Note: the PDK is modified. The flow below ran on IHP SG13G2 with a modified .lib file, in which the cells' delays, pin capacitances and power were randomly rescaled. The results are therefore not those of the original IHP SG13G2. The other PDK files (.lef, .gds, wire RC) are unchanged.

===== src/rtl/bsv_fifo_pkg.sv =====
// Occupancy encodings for the BSV FIFO family. The sized and pipelined FIFOs reuse them.
package bsv_fifo_pkg;

    localparam int COUNT_W = 2;

    typedef enum logic [COUNT_W-1:0] {
        EMPTY = 2'd0,
        ONE   = 2'd1,
        TWO   = 2'd2
    } count_t;

    // The unreachable encoding 3 has bit 1 set, so it reads as TWO.
    function automatic logic count_is_full(input count_t c);
        return c[1];
    endfunction

endpackage


===== src/rtl/bypass_fifo2.sv =====
// Two-entry FIFO with a same-cycle bypass from D_IN to D_OUT when empty.
//
// state | meaning
// EMPTY | no stored word; D_OUT shows D_IN, ENQ&DEQ passes straight through
// ONE   | data0 holds the head
// TWO   | data0 head, data1 tail; no space
module bypass_fifo2
    import bsv_fifo_pkg::*;
#(
    parameter int width   = 1,
    parameter bit guarded = 1
) (
    input  logic             CLK,
    input  logic             RST,
    input  logic [width-1:0] D_IN,
    input  logic             ENQ,
    output logic             FULL_N,
    output logic [width-1:0] D_OUT,
    input  logic             DEQ,
    output logic             EMPTY_N,
    input  logic             CLR
);

    count_t           count;
    logic [width-1:0] data0;
    logic [width-1:0] data1;

    // FULL_N looks only at stored occupancy, never at DEQ, so ENQ/DEQ form no loop.
    assign FULL_N  = !count_is_full(count) && !RST;
    assign EMPTY_N = ((count != EMPTY) || ENQ) && !RST;
    assign D_OUT   = (count != EMPTY) ? data0 : D_IN;

    // Occupancy and storage update; CLR wins over strobes, illegal strobes are ignored.
    always_ff @(posedge CLK or posedge RST) begin
        if (RST) begin
            count <= EMPTY;
            data0 <= '0;
            data1 <= '0;
        end else if (CLR) begin
            count <= EMPTY;
        end else begin
            case (count)
                EMPTY: begin
                    if (ENQ && !DEQ) begin
                        count <= ONE;
                        data0 <= D_IN;
                    end
                end
                ONE: begin
                    if (ENQ && DEQ) begin
                        data0 <= D_IN;
                    end else if (ENQ) begin
                        count <= TWO;
                        data1 <= D_IN;
                    end else if (DEQ) begin
                        count <= EMPTY;
                    end
                end
                default: begin
                    // TWO (and the stray encoding 3): an ENQ here is dropped.
                    if (DEQ) begin
                        count <= ONE;
                        data0 <= data1;
                    end
                end
            endcase
        end
    end

`ifndef SYNTHESIS
    // Simulation-only report of strobes issued against a full or empty FIFO.
    always @(posedge CLK) begin
        if (guarded && !RST && !CLR) begin
            if (ENQ && count_is_full(count))
                $error("%m: ENQ while full, word dropped");
            if (DEQ && !ENQ && (count == EMPTY))
                $error("%m: DEQ while empty, ignored");
        end
    end
`endif

endmodule


===== config.mk =====
export PLATFORM = ihp-sg13g2
export DESIGN_NAME = bypass_fifo2
export DESIGN_NICKNAME = d
export VERILOG_FILES = /design/src/rtl/bsv_fifo_pkg.sv /design/src/rtl/bypass_fifo2.sv
export SDC_FILE = /design/constraint.sdc
export NUM_CORES = 1
export LEC_CHECK = 0
export BUFFER_PORTS_ARGS = -buffer_cell sg13g2_buf_2
export CAP_MARGIN = 20
export CORE_AREA = 18 18 81 84
export CTS_BUF_LIST = sg13g2_buf_2
export DETAILED_ROUTE_END_ITERATION = 8
export DIE_AREA = 0 0 99 102
export GPL_ROUTABILITY_DRIVEN = 1
export GPL_TIMING_DRIVEN = 0
export LIB_FILES = /design/modified/sg13g2_stdcell_typ_1p20V_25C.lib
export PLACE_DENSITY = 0.3
export SLEW_MARGIN = 25
export SYNTH_ARGS = -nofsm -noshare
export SYNTH_HDL_FRONTEND = slang
export SYNTH_SLANG_ARGS = --single-unit

===== constraint.sdc =====
create_clock -name CLK -period 1.09 [get_ports CLK]
set_input_delay 0.1635 -clock CLK [delete_from_list [all_inputs] [get_ports CLK]]
set_output_delay 0.1635 -clock CLK [all_outputs]
set_load 0.01 [all_outputs]

===== ihp-sg13g2_excerpts/config.mk =====
# From ihp-sg13g2/config.mk (excerpt)
# The design's config.mk overrides what is set with ?=.
export DONT_USE_CELLS += \
sg13g2_lgcp_1 \
sg13g2_sighold \
sg13g2_slgcp_1 \
sg13g2_dfrbp_2
export IO_PLACER_V ?= Metal2
export IO_PLACER_H ?= Metal3
export CORE_MARGIN ?= 17.5
export PLACE_DENSITY ?= 0.65
export MIN_ROUTING_LAYER    ?= Metal2
export MAX_ROUTING_LAYER    ?= Metal5

===== ihp-sg13g2_excerpts/tech.lef =====
# From ihp-sg13g2/lef/sg13g2_tech.lef (excerpt)
LAYER Metal2
  TYPE ROUTING ;
  DIRECTION VERTICAL ;
  PITCH 0.48 ;
  WIDTH 0.20 ;
END Metal2
LAYER Metal3
  TYPE ROUTING ;
  DIRECTION HORIZONTAL ;
  PITCH 0.42 ;
  WIDTH 0.20 ;
END Metal3
LAYER Metal4
  TYPE ROUTING ;
  DIRECTION VERTICAL ;
  PITCH 0.48 ;
  WIDTH 0.20 ;
END Metal4
LAYER Metal5
  TYPE ROUTING ;
  DIRECTION HORIZONTAL ;
  PITCH 0.42 ;
  WIDTH 0.20 ;
END Metal5
# From ihp-sg13g2/lef/sg13g2_stdcell.lef (excerpt)
SITE CoreSite
  CLASS CORE ;
  SIZE 0.48 BY 3.78 ;
END CoreSite

===== ihp-sg13g2_excerpts/setRC.tcl =====
# From ihp-sg13g2/setRC.tcl (excerpt)
# Resistance in kohm and capacitance in pF, per um of wire. Final timing uses extracted values instead.
set_layer_rc -layer Metal2 -resistance 2.53519E-03 -capacitance 1.69121E-04
set_layer_rc -layer Metal3 -resistance 1.54329E-03 -capacitance 1.82832E-04
set_layer_rc -layer Metal4 -resistance 6.31424E-04 -capacitance 1.66454E-04
set_layer_rc -layer Metal5 -resistance 6.84051E-04 -capacitance 8.57431E-05
set_wire_rc -signal -resistance 2.07259E-03 -capacitance 1.73072E-04
set_wire_rc -clock -resistance 2.48603E-03 -capacitance 1.44812E-04

===== ihp-sg13g2_excerpts/modified/cells.lib =====
/* modified .lib: these are not the original PDK's values */
/* An excerpt, not the whole library; the values are the modified ones that the flow read. It holds,
   for a selection of cell families, the type with the most instances after synthesis of the first
   run. It also covers part of the worst setup path after synthesis of the first run. Delay tables
   are given for some arcs of that path, cut to the rows and columns near its slews and loads. Of an
   arc's conditions, only those that set its delay on the path are kept. The other tables are
   samples, cut to their first index points. Everything else is left out. */
/* /design/modified/sg13g2_stdcell_typ_1p20V_25C.lib (modified) */
library (sg13g2_stdcell_typ_1p20V_25C) {
  delay_model : table_lookup;
  capacitive_load_unit (1,pf);
  leakage_power_unit : "1pW";
  time_unit : "1ns";
  voltage_unit : "1V";
  input_threshold_pct_fall : 50;
  input_threshold_pct_rise : 50;
  nom_voltage : 1.2;
  output_threshold_pct_fall : 50;
  output_threshold_pct_rise : 50;
  slew_lower_threshold_pct_fall : 20;
  slew_lower_threshold_pct_rise : 20;
  slew_upper_threshold_pct_fall : 80;
  slew_upper_threshold_pct_rise : 80;
  power_lut_template (POWER_7x7ds1) {
    variable_1 : input_transition_time;
    variable_2 : total_output_net_capacitance;
  }
  lu_table_template (TIMING_DELAY_7x7ds1) {
    variable_1 : input_net_transition;
    variable_2 : total_output_net_capacitance;
  }
  power_lut_template (passive_POWER_7x1ds1) {
    variable_1 : input_transition_time;
  }
  cell (sg13g2_a21oi_1) {
    area : 9.072;
    cell_leakage_power : 209.493;
    pin (Y) {
      direction : "output";
      function : "!((A1*A2)+B1)";
      internal_power () {
        related_pin : "B1";
        rise_power (POWER_7x7ds1) {
          index_1 ("0.0186, 0.0966");
          index_2 ("0.001, 0.0234");
          values ( \
            "0.00321898, 0.00386123", \
            "0.00313366, 0.00350401" \
          );
        }
      }
    }
    pin (A1) {
      direction : "input";
      capacitance : 0.0039181;
    }
    pin (A2) {
      direction : "input";
      capacitance : 0.00396434;
    }
    pin (B1) {
      direction : "input";
      capacitance : 0.00374178;
    }
  }
  cell (sg13g2_a221oi_1) {
    area : 14.5152;
    pin (Y) {
      direction : "output";
      function : "!((A1*A2)+(B1*B2)+C1)";
      timing () {
        related_pin : "B1";
        timing_sense : negative_unate;
        timing_type : combinational;
        when : "(A1 * !A2 * B2 * !C1)";
        cell_rise (TIMING_DELAY_7x7ds1) {
          index_1 ("0.0186, 0.0966, 0.174");
          index_2 ("0.001, 0.0234, 0.039");
          values ( \
            "0.0916182, 0.284383, 0.416436", \
            "0.117221, 0.312912, 0.445538", \
            "0.135923, 0.33784, 0.470799" \
          );
        }
      }
    }
    pin (A1) {
      direction : "input";
      capacitance : 0.00385652;
    }
    pin (A2) {
      direction : "input";
      capacitance : 0.00390321;
    }
    pin (B1) {
      direction : "input";
      capacitance : 0.00380189;
    }
    pin (B2) {
      direction : "input";
      capacitance : 0.00392677;
    }
    pin (C1) {
      direction : "input";
      capacitance : 0.00371267;
    }
  }
  cell (sg13g2_buf_8) {
    area : 23.5872;
    cell_leakage_power : 741.178;
    pin (X) {
      direction : "output";
      function : "A";
      timing () {
        related_pin : "A";
        timing_sense : positive_unate;
        timing_type : combinational;
        cell_fall (TIMING_DELAY_7x7ds1) {
          index_1 ("0.0186, 0.0966");
          index_2 ("0.001, 0.1872");
          values ( \
            "0.0731273, 0.149157", \
            "0.11623, 0.193663" \
          );
        }
      }
    }
    pin (A) {
      direction : "input";
      capacitance : 0.00959367;
    }
  }
  cell (sg13g2_dfrbpq_1) {
    area : 48.9888;
    cell_leakage_power : 1174.19;
    pin (Q) {
      direction : "output";
      function : "IQ";
      timing () {
        related_pin : "CLK";
        timing_sense : non_unate;
        timing_type : rising_edge;
        cell_fall (TIMING_DELAY_7x7ds1) {
          index_1 ("0.0186, 0.0966");
          index_2 ("0.001, 0.0234");
          values ( \
            "0.168171, 0.227939", \
            "0.209164, 0.26907" \
          );
        }
      }
    }
    pin (CLK) {
      direction : "input";
      capacitance : 0.00274198;
      internal_power () {
        rise_power (passive_POWER_7x1ds1) {
          index_1 ("0.0186, 0.0966, 0.174");
          values ( \
            "0.0164597, 0.0158841, 0.0159235" \
          );
        }
      }
    }
    pin (D) {
      direction : "input";
      capacitance : 0.00140542;
    }
    pin (RESET_B) {
      direction : "input";
      capacitance : 0.00503579;
    }
    ff (IQ,IQN) {
      clear : "RESET_B'";
      clocked_on : "CLK";
      next_state : "D";
    }
  }
  cell (sg13g2_inv_1) {
    area : 5.4432;
    cell_leakage_power : 71.1936;
    pin (Y) {
      direction : "output";
      function : "!(A)";
      timing () {
        related_pin : "A";
        timing_sense : negative_unate;
        timing_type : combinational;
        cell_rise (TIMING_DELAY_7x7ds1) {
          index_1 ("0.0186, 0.0966, 0.174");
          index_2 ("0.001, 0.0234, 0.039");
          values ( \
            "0.0160405, 0.0662196, 0.0999469", \
            "0.0310701, 0.0993556, 0.134427", \
            "0.0385783, 0.125603, 0.164765" \
          );
        }
      }
    }
    pin (A) {
      direction : "input";
      capacitance : 0.00301082;
    }
  }
  cell (sg13g2_mux2_1) {
    area : 18.144;
    cell_leakage_power : 475.434;
    pin (X) {
      direction : "output";
      function : "(!S*A0)+(S*A1)";
      timing () {
        related_pin : "S";
        timing_sense : negative_unate;
        timing_type : combinational;
        when : "(A0 * !A1)";
        cell_fall (TIMING_DELAY_7x7ds1) {
          index_1 ("0.0966, 0.174");
          index_2 ("0.001, 0.0234");
          values ( \
            "0.170272, 0.235617", \
            "0.191333, 0.256561" \
          );
        }
      }
      internal_power () {
        related_pin : "S";
        rise_power (POWER_7x7ds1) {
          index_1 ("0.0186, 0.0966");
          index_2 ("0.001, 0.0234");
          values ( \
            "0.00807833, 0.00841706", \
            "0.00799703, 0.00831859" \
          );
        }
      }
    }
    pin (A0) {
      direction : "input";
      capacitance : 0.0040318;
    }
    pin (A1) {
      direction : "input";
      capacitance : 0.00418268;
    }
    pin (S) {
      direction : "input";
      capacitance : 0.00732295;
    }
  }
  cell (sg13g2_nand3b_1) {
    area : 12.7008;
    cell_leakage_power : 281.155;
    pin (Y) {
      direction : "output";
      function : "!(!A_N*B*C)";
      timing () {
        related_pin : "A_N";
        timing_sense : positive_unate;
        timing_type : combinational;
        cell_rise (TIMING_DELAY_7x7ds1) {
          index_1 ("0.0186, 0.0966");
          index_2 ("0.001, 0.0234, 0.039");
          values ( \
            "0.0384355, 0.08365, 0.113982", \
            "0.0618429, 0.1075, 0.137935" \
          );
        }
      }
    }
    pin (A_N) {
      direction : "input";
      capacitance : 0.00237814;
    }
    pin (B) {
      direction : "input";
      capacitance : 0.00318121;
    }
    pin (C) {
      direction : "input";
      capacitance : 0.00319913;
    }
  }
  cell (sg13g2_nor3_1) {
    area : 9.072;
    cell_leakage_power : 221.546;
    pin (Y) {
      direction : "output";
      function : "!(A+B+C)";
      timing () {
        related_pin : "A";
        timing_sense : negative_unate;
        timing_type : combinational;
        cell_rise (TIMING_DELAY_7x7ds1) {
          index_1 ("0.0186, 0.0966, 0.174");
          index_2 ("0.001, 0.0234");
          values ( \
            "0.0951906, 0.341746", \
            "0.126902, 0.3757", \
            "0.14616, 0.402607" \
          );
        }
      }
    }
    pin (A) {
      direction : "input";
      capacitance : 0.00361318;
    }
    pin (B) {
      direction : "input";
      capacitance : 0.00362671;
    }
    pin (C) {
      direction : "input";
      capacitance : 0.00347851;
    }
  }
  cell (sg13g2_o21ai_1) {
    area : 9.072;
    cell_leakage_power : 174.763;
    pin (Y) {
      direction : "output";
      function : "!((A1+A2)*B1)";
      timing () {
        related_pin : "A1";
        timing_sense : negative_unate;
        timing_type : combinational;
        cell_rise (TIMING_DELAY_7x7ds1) {
          index_1 ("0.0186, 0.0966");
          index_2 ("0.001, 0.0234, 0.039");
          values ( \
            "0.0474575, 0.158775, 0.234999", \
            "0.0676973, 0.181783, 0.258207" \
          );
        }
      }
    }
    pin (A1) {
      direction : "input";
      capacitance : 0.00502361;
    }
    pin (A2) {
      direction : "input";
      capacitance : 0.00497749;
    }
    pin (B1) {
      direction : "input";
      capacitance : 0.00478235;
    }
  }
  cell (sg13g2_or3_1) {
    area : 12.7008;
    cell_leakage_power : 249.942;
    pin (X) {
      direction : "output";
      function : "(A+B+C)";
      timing () {
        related_pin : "A";
        timing_sense : positive_unate;
        timing_type : combinational;
        cell_fall (TIMING_DELAY_7x7ds1) {
          index_1 ("0.0186, 0.0966, 0.174");
          index_2 ("0.001, 0.0234");
          values ( \
            "0.0997237, 0.155932", \
            "0.11998, 0.176304", \
            "0.13412, 0.191332" \
          );
        }
      }
    }
    pin (A) {
      direction : "input";
      capacitance : 0.00376163;
    }
    pin (B) {
      direction : "input";
      capacitance : 0.00366506;
    }
    pin (C) {
      direction : "input";
      capacitance : 0.00348447;
    }
  }
}

The following results are with the modified .lib, not the original.
## Word level (Yosys, flattened, before mapping)

Index checks and enable logic that the tools add are counted.

- Flip-flop bits (word level): 4
- Latch bits: 0
- RAM bits: 0
- ROM bits: 0
- Input bits: 6
- Output and inout port bits: 3
- Memories: 0

- Add/subtract/negate cells: 0
- Multiply operators: 0
- Divide/modulo/power cells: 0
- $lt $le $gt $ge: 0
- Equal/unequal tests: 6
- Shift operators: 0
- Multiplexer cells: 12
- Bitwise gates (word level): 2
- Reductions and logical operators: 15

Operators by type and width:

| cell | count |
|---|---|
| 2-to-1 mux 2 bit | 6 |
| AND reduction 4 bit | 3 |
| != test 3 bit, second input constant | 2 |
| logical AND 1 bit | 4 |
| 2-to-1 mux 1 bit | 4 |
| != test 2 bit, second input constant | 2 |
| != test 4 bit, second input constant | 1 |
| one-hot mux 2 bit (2 select lines) | 1 |
| nonzero test 4 bit | 1 |
| logical NOT 1 bit | 3 |
| nonzero test 3 bit | 1 |
| equality test 2 x 1 -> 1 bit, second input constant | 1 |
| logical NOT 2 bit | 1 |
| NOT 1 bit | 2 |
| one-hot mux 1 bit (2 select lines) | 1 |
| nonzero test 2 bit | 1 |
| logical OR 1 bit | 1 |

## Depth between registers and ports, before layout

Gate-level depths: netlist of the first run.

- Word-level depth: 5
- Gate-level depth with buffers: 4
- Depth with buffers taken out: 3

## Worst setup path after synthesis of the first run

No wires, ideal clock.

- Path type: register -> register
- From: register count[1]
- To: register data0
- Library setup time: 0.133 ns
- Arrival: 0.730 ns
- Data required time: 0.957 ns
- Setup slack: 0.227 ns
- Stages on the path, launching flop included: 5
- Path buffers: 1
- Clock period less this slack: 0.863 ns
- Cells stage by stage: dfrbpq_1 > buf_8 > or3_1 > a221oi_1 > mux2_1

- Cells in the longest elaborated chain, start to end: 3
- Elaborated cells between the ends (all ways): 7
- Classes of those cells: 3 x eq/ne; 1 x mux; 3 x reduce/logical

RTL lines:

| item | RTL line | text |
|---|---|---|
| start, declared | bypass_fifo2.sv:24 | `count_t count;` |
| start signal, assigned | bypass_fifo2.sv:36 | `count <= EMPTY;` |
| start signal, assigned | bypass_fifo2.sv:40 | `count <= EMPTY;` |
| start signal, assigned | bypass_fifo2.sv:45 | `count <= ONE;` |
| equality test 2 x 1 -> 1 bit / logical NOT 2 bit (equally long branches) | bypass_fifo2.sv:42 | `case (count)` |
| != test 2 bit (no line) / nonzero test 3 bit (equally long branches) | n/a |  |
| AND reduction 4 bit (no line) | n/a |  |
| end signal, assigned | bypass_fifo2.sv:63 | `data0 <= data1;` |
| end, declared | bypass_fifo2.sv:25 | `logic [width-1:0] data0;` |

Several ways; a longest one is shown, not always the timed one.
A chain may end at the register's enable or synchronous reset.

## Worst setup path in the final report of the first run

Same ends and word-level chain as after synthesis.

## Use of the excerpt's cells after synthesis of the first run

Cells by type:

| cell | count | area (um^2) |
|---|---|---|
| dfrbpq_1 | 4 | 196.0 |
| mux2_1 | 3 | 54.4 |
| a21oi_1 | 3 | 27.2 |
| nor3_1 | 2 | 18.1 |
| inv_1 | 2 | 10.9 |
| buf_8 | 1 | 23.6 |
| a221oi_1 | 1 | 14.5 |
| nand3b_1 | 1 | 12.7 |
| or3_1 | 1 | 12.7 |
| o21ai_1 | 1 | 9.1 |
| other types (8) | 9 | 88.9 |
| all cells | 28 | 468.1 |

## Slew, load and delay along the worst setup path after synthesis of the first run

No wires, ideal clock.

- Path type: register -> register
- Clock arrival at the launching flip-flop: 0.0000 ns

Arcs:

| cell | timing arc | transitions | input slew (ns) | load (pF) | cell delay (ns) | output arrival (ns) |
|---|---|---|---|---|---|---|
| dfrbpq_1 | CLK to Q | rise to fall | 0.0000 | 0.0094 | 0.1809 | 0.1809 |
| buf_8 | A to X | fall to fall | 0.0422 | 0.0374 | 0.1011 | 0.2820 |
| or3_1 | A to X | fall to fall | 0.0350 | 0.0038 | 0.1110 | 0.3930 |
| a221oi_1 | B1 to Y | fall to rise | 0.0277 | 0.0074 | 0.1497 | 0.5428 |
| mux2_1 | S to X | rise to fall | 0.1548 | 0.0014 | 0.1873 | 0.7300 |

- Arrival: 0.7300 ns
- Data required time: 0.9574 ns
- Setup slack: 0.2273 ns

The following results are with the modified .lib, not the original.
==> flow_summary_export.csv, run 1 <==
group,metric,value,unit
grt,first_global_vias,257,
die,fp-row-count,17,
sta,setup_viol,0,
die,fp.coreArea,4010,um2
layout,nets,54,
pwr,p_total,517,uW
critical_path,path_cells,"buf_16 -> buf_1 -> or3_1 -> a221oi_1 -> mux2_1",
pwr,power_density,799,nW/um2
routing,top_layer,"Metal3",
sta,rsz0062_at_grt,"yes",
clock_tree,cts.clk_slew.worst_paths,0.03,ns
routing,routed_wl,998,um
critical_path,slowest_stage,"dfrbpq_2",
routing,drtPass1Iterations,2,
die,initial_utilization,11.7,%
clock_tree,htree_levels,1,
yosys,syn_nets,34,
yosys,synth_flop_cell,"dfrbpq_1",
routing,ant_nets,0,
yosys,yosys-top-cells-area,"dfrbpq_1, mux2_1, a21oi_1, buf_8, mux2_2",
yosys,ys_seq_area_share,41.9,%
routing,wl_metal2,568,um
yosys,syn_area,468,um2
yosys,synth_area_per_cell,16.7,um2
layout,antenna_cells,0,
sta,tightest_slew,0.169,ns
die,fp.dieH,102,um
clock_tree,cts_root_buf,"buf_2",
clock_tree,cts_buffer_depth,2,
routing,route.detailed.drc,0,
grt,grt_max_degree,9,
layout,syn2layout_area_growth,38.4,%
routing,vias,240,
yosys,synth_top_cells_by_count,"dfrbpq_1, a21oi_1, mux2_1",
routing,wl_per_cell,21.7,um
routing,dr_wl_metal3,430,um
layout,drive_above_1_share,34.8,%
sta,finClkSkew,0.000425,ns
critical_path,cp-end-kind,"flip-flop",
yosys,yosys.area.top_type_share,41.9,%
routing,vias_per_cell,5.22,
sta,hold_viol_final,0,
critical_path,slowest_delay,0.22,ns
sta,worst_slack,0.0483,ns
sta,drv_slew,0,
place,io_buffers,8,
die,taps,0,
yosys,yosysTopAreaCell,"dfrbpq_1",
yosys,synth.most_common_cell,"dfrbpq_1",
clock_tree,cts_buffers,3,
pwr,ir_worst_vdd,0.00100,V
sta,max-slew-margin-rel,93.3,%
routing,drt_iter0_drc,13,
die,ioPinCount,9,
clock_tree,cts_tree,"done",
critical_path,cp.arrival,1.08,ns
place,gp_congestion,0.490,
yosys,synth_cell_types,18,
place,pre_cts_slack,-0.128,ns
critical_path,criticalPathCategory,"reg2reg",
grt,grt_pass1_wl,1590,um
sta,min_period,1.04,ns
min_path,worst_hold_path_type,"in2reg",
yosys,postSynthCellCount,28,
clock_tree,ctsHoldBuffers,0,
outcome,status,"finished clean",
critical_path,start_kind,"flip-flop",
die,die_w,99,um
flow_run,cap_violations,0,
yosys,ys_ff_latch,4,
sta,drv_fanout,0,
critical_path,cp.required,1.12,ns
critical_path,critPathTopFamily,"flip-flops",
critical_path,cp_max_fo,4,
yosys,yosysWarnings,1,
sta,fmaxAchievable,960,MHz
sta,timing.final.crit_share,95.6,%
grt,track_usage,1.63,%
die,dieArea,10100,um2
clock_tree,clock_latency,0.16,ns
grt,grt-ovfl-total,0,
grt,antenna_found_initial,0,
clock_tree,numClockSinks,4,
pwr,power_leakage,427,nW
routing,wl_metal4,0,um
critical_path,cp.buffers_inverters,2,
## final cells by class
class	instances	area [um2]
flip-flops and latches	4	200
clock buffers	3	27.2
fillers	303	3360
inverters	2	10.9
repair buffers	16	169
multi-input cells	21	241
## sequential cells by signal (all words and copies together) (netlist names)
signal,flops
count,2
data1,1
data0,1
## placed cells by master, fill, tap and decap left out
cell type | Yosys | routed
o21ai_1 | 1 | 1
dfrbpq_2 | 0 | 2
nand3b_1 | 1 | 1
inv_1 | 2 | 2
a21oi_1 | 3 | 3
nand3_1 | 1 | 1
mux2_2 | 1 | 1
nor3_1 | 2 | 2
a221oi_1 | 1 | 1
nor2b_1 | 1 | 1
buf_2 | 0 | 11
buf_16 | 0 | 1
nor2_2 | 0 | 1
nand2_1 | 1 | 1
a22oi_1 | 1 | 1
buf_1 | 0 | 7
nand2b_1 | 1 | 1
nor2_1 | 2 | 1
dfrbpq_1 | 4 | 2
or2_1 | 1 | 1
mux2_1 | 3 | 3
or3_1 | 1 | 1
## power by group
group          internal, mW  switching, mW  total, mW
clock network        0.0663         0.0346      0.101
registers             0.338         0.0109      0.349
logic                0.0404         0.0266     0.0670
## stage by stage
step                      cell area (um2)  setup TNS, ns  std cells  hold slack, ns  util, %
after detailed placement              548         -0.175         37           0.338     13.7
after global placement                541              0         36           0.341     13.5
final                                 648              0         46           0.171     16.2
after CTS                             624              0         43           0.166     15.6
after global routing                  648        -0.0191         46           0.180     16.2
after floorplan                       468              0         28           0.219        -
## repair_timing
item	4_1_cts	5_1_grt
pin swaps	1	2
resized for setup	6	1
setup buffers	4	3
setup endpoints to repair	4	2
endpoints found under the hold margin	0	0
## worst reg2reg max path, stage delays in order (launching register included)
cell	delay, ns
dfrbpq_2	0.22
buf_16	0.10
buf_1	0.12
or3_1	0.12
a221oi_1	0.16
mux2_1	0.19
## layer usage
metal | vias to the layer above | global-route usage, %
Metal5 | - | 0
Metal4 | 0 | 0
Metal3 | 0 | 2.60
Metal2 | 101 | 4.04
Metal1 | 139 | -
## path summary, 6_finish.rpt
| kind | to | slack (ns) | startpoint | depth (start not counted) |
|---|---|---|---|---|
| worst max-delay path | data0$_DFFE_PP0P_ | 0.05 | count[1]$_DFFE_PP0P_ | 5 |
| worst min-delay path | count[0]$_DFFE_PP0P_ | 0.17 | CLR | 2 |
| worst max register to register | data0$_DFFE_PP0P_ | 0.05 | count[1]$_DFFE_PP0P_ | 5 |
| worst min register to register | data1$_DFFE_PP0P_ | 0.34 | data1$_DFFE_PP0P_ | 1 |
| max in group asynchronous | data1$_DFFE_PP0P_ | 0.77 | RST | 2 |
| min in group asynchronous | count[0]$_DFFE_PP0P_ | 0.30 | RST | 2 |
## kinds of logic after synthesis
kind of cell / share of synthesized area, %
compound gates: 13.2
simple gates: 21.7
mux: 15.9
flops: 41.9
buf+inv: 7.36
Note: power is estimated with default switching activity, not from simulation.
==> run 2, diff against run 1 <==
--- a/config.mk
+++ b/config.mk
@@ -8,7 +8,7 @@
 export BUFFER_PORTS_ARGS = -buffer_cell sg13g2_buf_2
 export CAP_MARGIN = 20
 export CORE_AREA = 18 18 81 84
-export CTS_BUF_LIST = sg13g2_buf_2
+export CTS_BUF_LIST = sg13g2_buf_8
 export DETAILED_ROUTE_END_ITERATION = 8
 export DIE_AREA = 0 0 99 102
 export GPL_ROUTABILITY_DRIVEN = 1
The following results are with the modified .lib, not the original.
==> run 2 against run 1 <==
Cell area rose by 2.0%. Sequential share of layout area fell by 0.87 points. Clock skew is essentially flat. Critical endpoint is now D_OUT. Highest routed layer is now Metal4.
==> flow_summary_export.csv, run 2 (synthesized netlist as in run 1, its figures left out) <==
group,metric,value,unit
layout,largest_reg_flops,2,
pwr,power_leakage,427,nW
critical_path,cp_max_fo,8,
place,place_area,548,um2
critical_path,cp-end-kind,"output port",
grt,busiest_layer,"Metal2",
layout,layout_commonest_cell,"buf_2",
critical_path,reg2reg_depth,4,
layout,nets,50,
routing,wl_per_cell,23.3,um
grt,grt_pass1_wl,1590,um
sta,drv_fanout,0,
critical_path,criticalPathCategory,"reg2out",
routing,vias_per_cell,5.40,
grt,antenna_found_initial,0,
layout,regMostFlops,"count",
critical_path,cp.arrival,0.85,ns
pwr,ir_worst_vdd,0.00362,V
layout,finalInstanceArea,660,um2
die,fp.dieH,102,um
grt,grt_max_degree,9,
place,io_buffers,8,
sta,hold_viol_final,0,
die,fp.coreArea,4010,um2
grt,grtUsagemetal3,2.56,%
die,dieArea,10100,um2
sta,max-slew-margin-rel,92.5,%
min_path,hold_path_depth,2,
routing,vias,227,
critical_path,ff2ff_setup_slack,0.17,ns
clock_tree,clock_latency,0.14,ns
critical_path,r2r_start,"count[1]$_DFFE_PP0P_",
grt,grtUsagemetal4,0,%
grt,metal2_usage,4.09,%
place,pre_cts_slack,-0.128,ns
sta,tightest_slew,0.189,ns
clock_tree,ctsHoldBuffers,0,
critical_path,endpoint,"D_OUT",
flow_run,cap_violations,0,
sta,timing.final.crit_share,92.7,%
clock_tree,cts_buffers,3,
clock_tree,cts.clk_slew.worst_paths,0.02,ns
sta,setup_viol,0,
outcome,status,"finished clean",
die,fp-row-count,17,
layout,antenna_cells,0,
clock_tree,cts_root_buf,"buf_8",
layout,multiInputGateArea,241,um2
layout,nFillCells,300,
grt,grt-ovfl-total,0,
place,dp.cells,37,
critical_path,timing.critical_path.from,"count[1]$_DFFE_PP0P_",
sta,finClkSkew,0.000592,ns
die,initial_utilization,11.7,%
layout,top_regs,"count (2), data0 (1), data1 (1)",
clock_tree,cts_tree,"done",
routing,ant_nets,0,
sta,rsz0062_at_grt,"no",
routing,route.detailed.drc,0,
clock_tree,numClockSinks,4,
pwr,power_density,1090,nW/um2
grt,track_usage,1.63,%
layout,drive_above_1_share,35.7,%
min_path,worst_hold_path_type,"in2reg",
sta,worst_slack,0.0791,ns
layout,final_cells,42,
critical_path,start_kind,"flip-flop",
sta,min_period,1.01,ns
place,gp_congestion,0.490,
critical_path,timing.rr.end,"data0$_DFFE_PP0P_",
critical_path,cp.required,0.93,ns
grt,first_global_vias,254,
routing,drt_iter0_drc,9,
die,ioPinCount,9,
sta,fmaxAchievable,989,MHz
die,die_w,99,um
sta,whs,0.193,ns
sta,drv_slew,0,
routing,drtPass1Iterations,2,
clock_tree,htree_levels,1,
layout,syn2layout_area_growth,41.1,%
layout,regArea,198,um2
routing,routed_wl,978,um
clock_tree,cts_buffer_depth,2,
die,taps,0,
[run 2: worst min-delay path by stage]
stage                      startpoint                    to
CTS                               CLR  count[0]$_DFFE_PP0P_
floorplan                         CLR  count[0]$_DFFE_PP0P_
detailed placement                CLR  count[0]$_DFFE_PP0P_
global placement    data1$_DFFE_PP0P_     data1$_DFFE_PP0P_
global route                      CLR  count[0]$_DFFE_PP0P_
finish                            CLR  count[0]$_DFFE_PP0P_
[run 2: metrics by stage]
step | power, mW | util (%) | setup TNS [ns]
floorplan | 0.383 | - | 0
global placement | 0.411 | 13.5 | 0
detailed placement | 0.410 | 13.7 | -0.175
CTS | 0.721 | 16.7 | 0
global route | 0.737 | 16.5 | 0
finish | 0.717 | 16.5 | 0
[run 2: power by group]
group          internal, mW  switching [mW]
logic                0.0389          0.0261
registers             0.338          0.0112
clock network         0.249          0.0533
[run 2: final cells by class]
| class | instances | share of cell area (%) |
|---|---|---|
| inverter | 2 | 1.65 |
| multi-input combinational | 21 | 36.5 |
| timing repair buffer | 12 | 21.2 |
| sequential | 4 | 29.9 |
| clock buffer | 3 | 10.7 |
[run 2: timing repair]
action	in CTS	in global routing
endpoints found under the setup margin	3	3
setup buffers	4	0
pin swaps	1	1
gates resized for setup	4	2
[run 2: per-layer routing]
metal	vias to the layer above	wire length [um]
Metal3	2	409
Metal4	0	2
Metal5	-	0
Metal1	131	-
Metal2	94	567
[run 2: worst max-delay path, cell delays in order, from the launching register on]
cell	delay (ns)
dfrbpq_2	0.22
buf_16	0.11
nor2_2	0.10
mux2_1	0.18
buf_2	0.10
==> run 3, diff against run 2 <==
==> constraint.sdc (replaced) <==
create_clock -name CLK -period 1.09 [get_ports CLK]
set_input_delay 0.218 -clock CLK [delete_from_list [all_inputs] [get_ports CLK]]
set_output_delay 0.218 -clock CLK [all_outputs]
set_load 0.01 [all_outputs]
The following results are with the modified .lib, not the original.
==> run 3 against run 2 <==
Power is 0.46% higher. Hold slack better by 0.055 ns. Utilization is 0.77 points higher. Sequential power hardly changed. Via count is 9.3% higher. Register-to-register slack worse by 0.12 ns. Count of clock-buffer cells in the layout stayed put.
==> flow_summary_export.csv, run 3 (synthesized netlist as in run 1, its figures left out) <==
group,metric,value,unit
min_path,worst_hold_path_type,"in2reg",
layout,antenna_cells,0,
die,fp-row-count,17,
pwr,p_sw_share,12.7,%
pwr,comb_power_share,9.3,%
pwr,seqPwrFrac,48.6,%
clock_tree,ctsHoldBuffers,0,
critical_path,path_cells,"buf_16 -> nor2_2 -> mux2_1 -> buf_2",
pwr,p_total,720,uW
critical_path,slowest_stage,"dfrbpq_2",
clock_tree,cts.clk_slew.worst_paths,0.02,ns
clock_tree,cts_root_buf,"buf_8",
grt,first_global_vias,262,
routing,wl_per_cell,21.9,um
sta,min_period,1.06,ns
die,fp.dieH,102,um
clock_tree,cts_tree,"done",
routing,vias,248,
layout,regMostFlops,"count",
die,taps,0,
sta,setup_viol,0,
pwr,p_clk_share,42.1,%
grt,antenna_found_initial,0,
die,initial_utilization,11.7,%
pwr,p_int,629,uW
pwr,p_switching,91.3,uW
grt,grt-ovfl-total,0,
critical_path,reg2reg_depth,5,
place,io_buffers,8,
layout,layout_commonest_cell,"buf_2",
critical_path,cp.required,0.87,ns
sta,hold_viol_final,0,
outcome,status,"finished clean",
routing,route.detailed.drc,0,
sta,tightest_slew,0.169,ns
sta,fmaxAchievable,946,MHz
clock_tree,clock_latency,0.14,ns
sta,finClkSkew,0.000536,ns
die,die_w,99,um
pwr,power_density,1040,nW/um2
critical_path,start_kind,"flip-flop",
routing,drtPass1Iterations,2,
layout,largest_reg_flops,2,
layout,top_regs,"count (2), data0 (1), data1 (1)",
die,dieArea,10100,um2
layout,final_cell_mix,"buf_2, buf_1, mux2_1, a21oi_1, buf_8",
pwr,power_leakage,422,nW
layout,nets,54,
sta,timing.final.crit_share,97.0,%
place,gp_congestion,0.490,
min_path,hold_path_depth,2,
layout,drive_above_1_share,34.8,%
pwr,ir_worst_vdd,0.00142,V
clock_tree,cts_buffer_depth,2,
sta,rsz0062_at_grt,"yes",
clock_tree,cts_buffers,3,
grt,track_usage,1.61,%
die,fp.coreArea,4010,um2
routing,drt_iter0_drc,16,
die,ioPinCount,9,
routing,vias_per_cell,5.39,
routing,ant_nets,0,
flow_run,cap_violations,0,
critical_path,cp.arrival,0.84,ns
critical_path,cp_max_fo,4,
grt,grt_pass1_wl,1600,um
sta,max-slew-margin-rel,93.3,%
clock_tree,htree_levels,1,
critical_path,slowest_delay,0.22,ns
grt,grt_max_degree,9,
sta,drv_slew,0,
layout,syn2layout_area_growth,47.7,%
sta,whs,0.248,ns
routing,routed_wl,1010,um
sta,drv_fanout,0,
critical_path,cp-end-kind,"output port",
clock_tree,numClockSinks,4,
critical_path,criticalPathCategory,"reg2out",
layout,fin_util,17.2,%
==> run 3: metrics by stage <==
step	area, um2	instances	setup TNS [ns]	setup WS [ns]
finish	691	46	0	0.0327
global route	691	46	-0.0350	-0.0225
CTS	675	44	0	0.0102
detailed placement	548	37	-0.284	-0.182
global placement	541	36	0	0.0403
floorplan	468	28	0	0.206
==> run 3: final cells by class <==
type                            count  area (um2)
Inverter                            2        10.9
Multi-Input combinational cell     21         241
Sequential cell                     4         200
Timing Repair Buffer               16         169
Fill cell                         302        3320
Clock buffer                        3        70.8
==> run 3: worst paths after layout <==
kind / startpoint / endpoint / slack, ns
max: count[1]$_DFFE_PP0P_ / D_OUT / 0.03
min: CLR / count[0]$_DFFE_PP0P_ / 0.25
max reg2reg: count[1]$_DFFE_PP0P_ / data0$_DFFE_PP0P_ / 0.05
min reg2reg: data1$_DFFE_PP0P_ / data1$_DFFE_PP0P_ / 0.34
max in group asynchronous: RST / count[1]$_DFFE_PP0P_ / 0.69
min in group asynchronous: RST / data1$_DFFE_PP0P_ / 0.37
==> run 3: what timing repair did <==
item                                    in CTS  in global routing
hold endpoints to repair                     0                  0
setup buffers                                5                  3
pin swaps                                    1                  3
endpoints found under the setup margin       3                  3
resized for setup                            6                  1
==> run 3: power by group through the flow <==
stage / Sequential (mW) / Clock [mW] / Combinational [mW]
floorplan: 0.347 / 0 / 0.0357
detailed placement: 0.350 / 0 / 0.0600
CTS: 0.350 / 0.306 / 0.0681
finish: 0.350 / 0.303 / 0.0671
global placement: 0.351 / 0 / 0.0602
global route: 0.353 / 0.314 / 0.0742
==> run 3: metal layers <==
| layer | wire length [um] | vias to the layer above | global-route usage (%) |
|---|---|---|---|
| Metal5 | 0 | - | 0 |
| Metal4 | 2 | 0 | 0 |
| Metal3 | 439 | 2 | 2.53 |
| Metal2 | 566 | 107 | 4.04 |
| Metal1 | - | 139 | - |
==> run 3: worst max-delay path, delay by kind of cell, from the launching register on <==
family,cells,cell delay [ns]
DFF,1,0.22
buffers and inverters,2,0.20
muxes,1,0.18
and+or+nand+nor,1,0.11
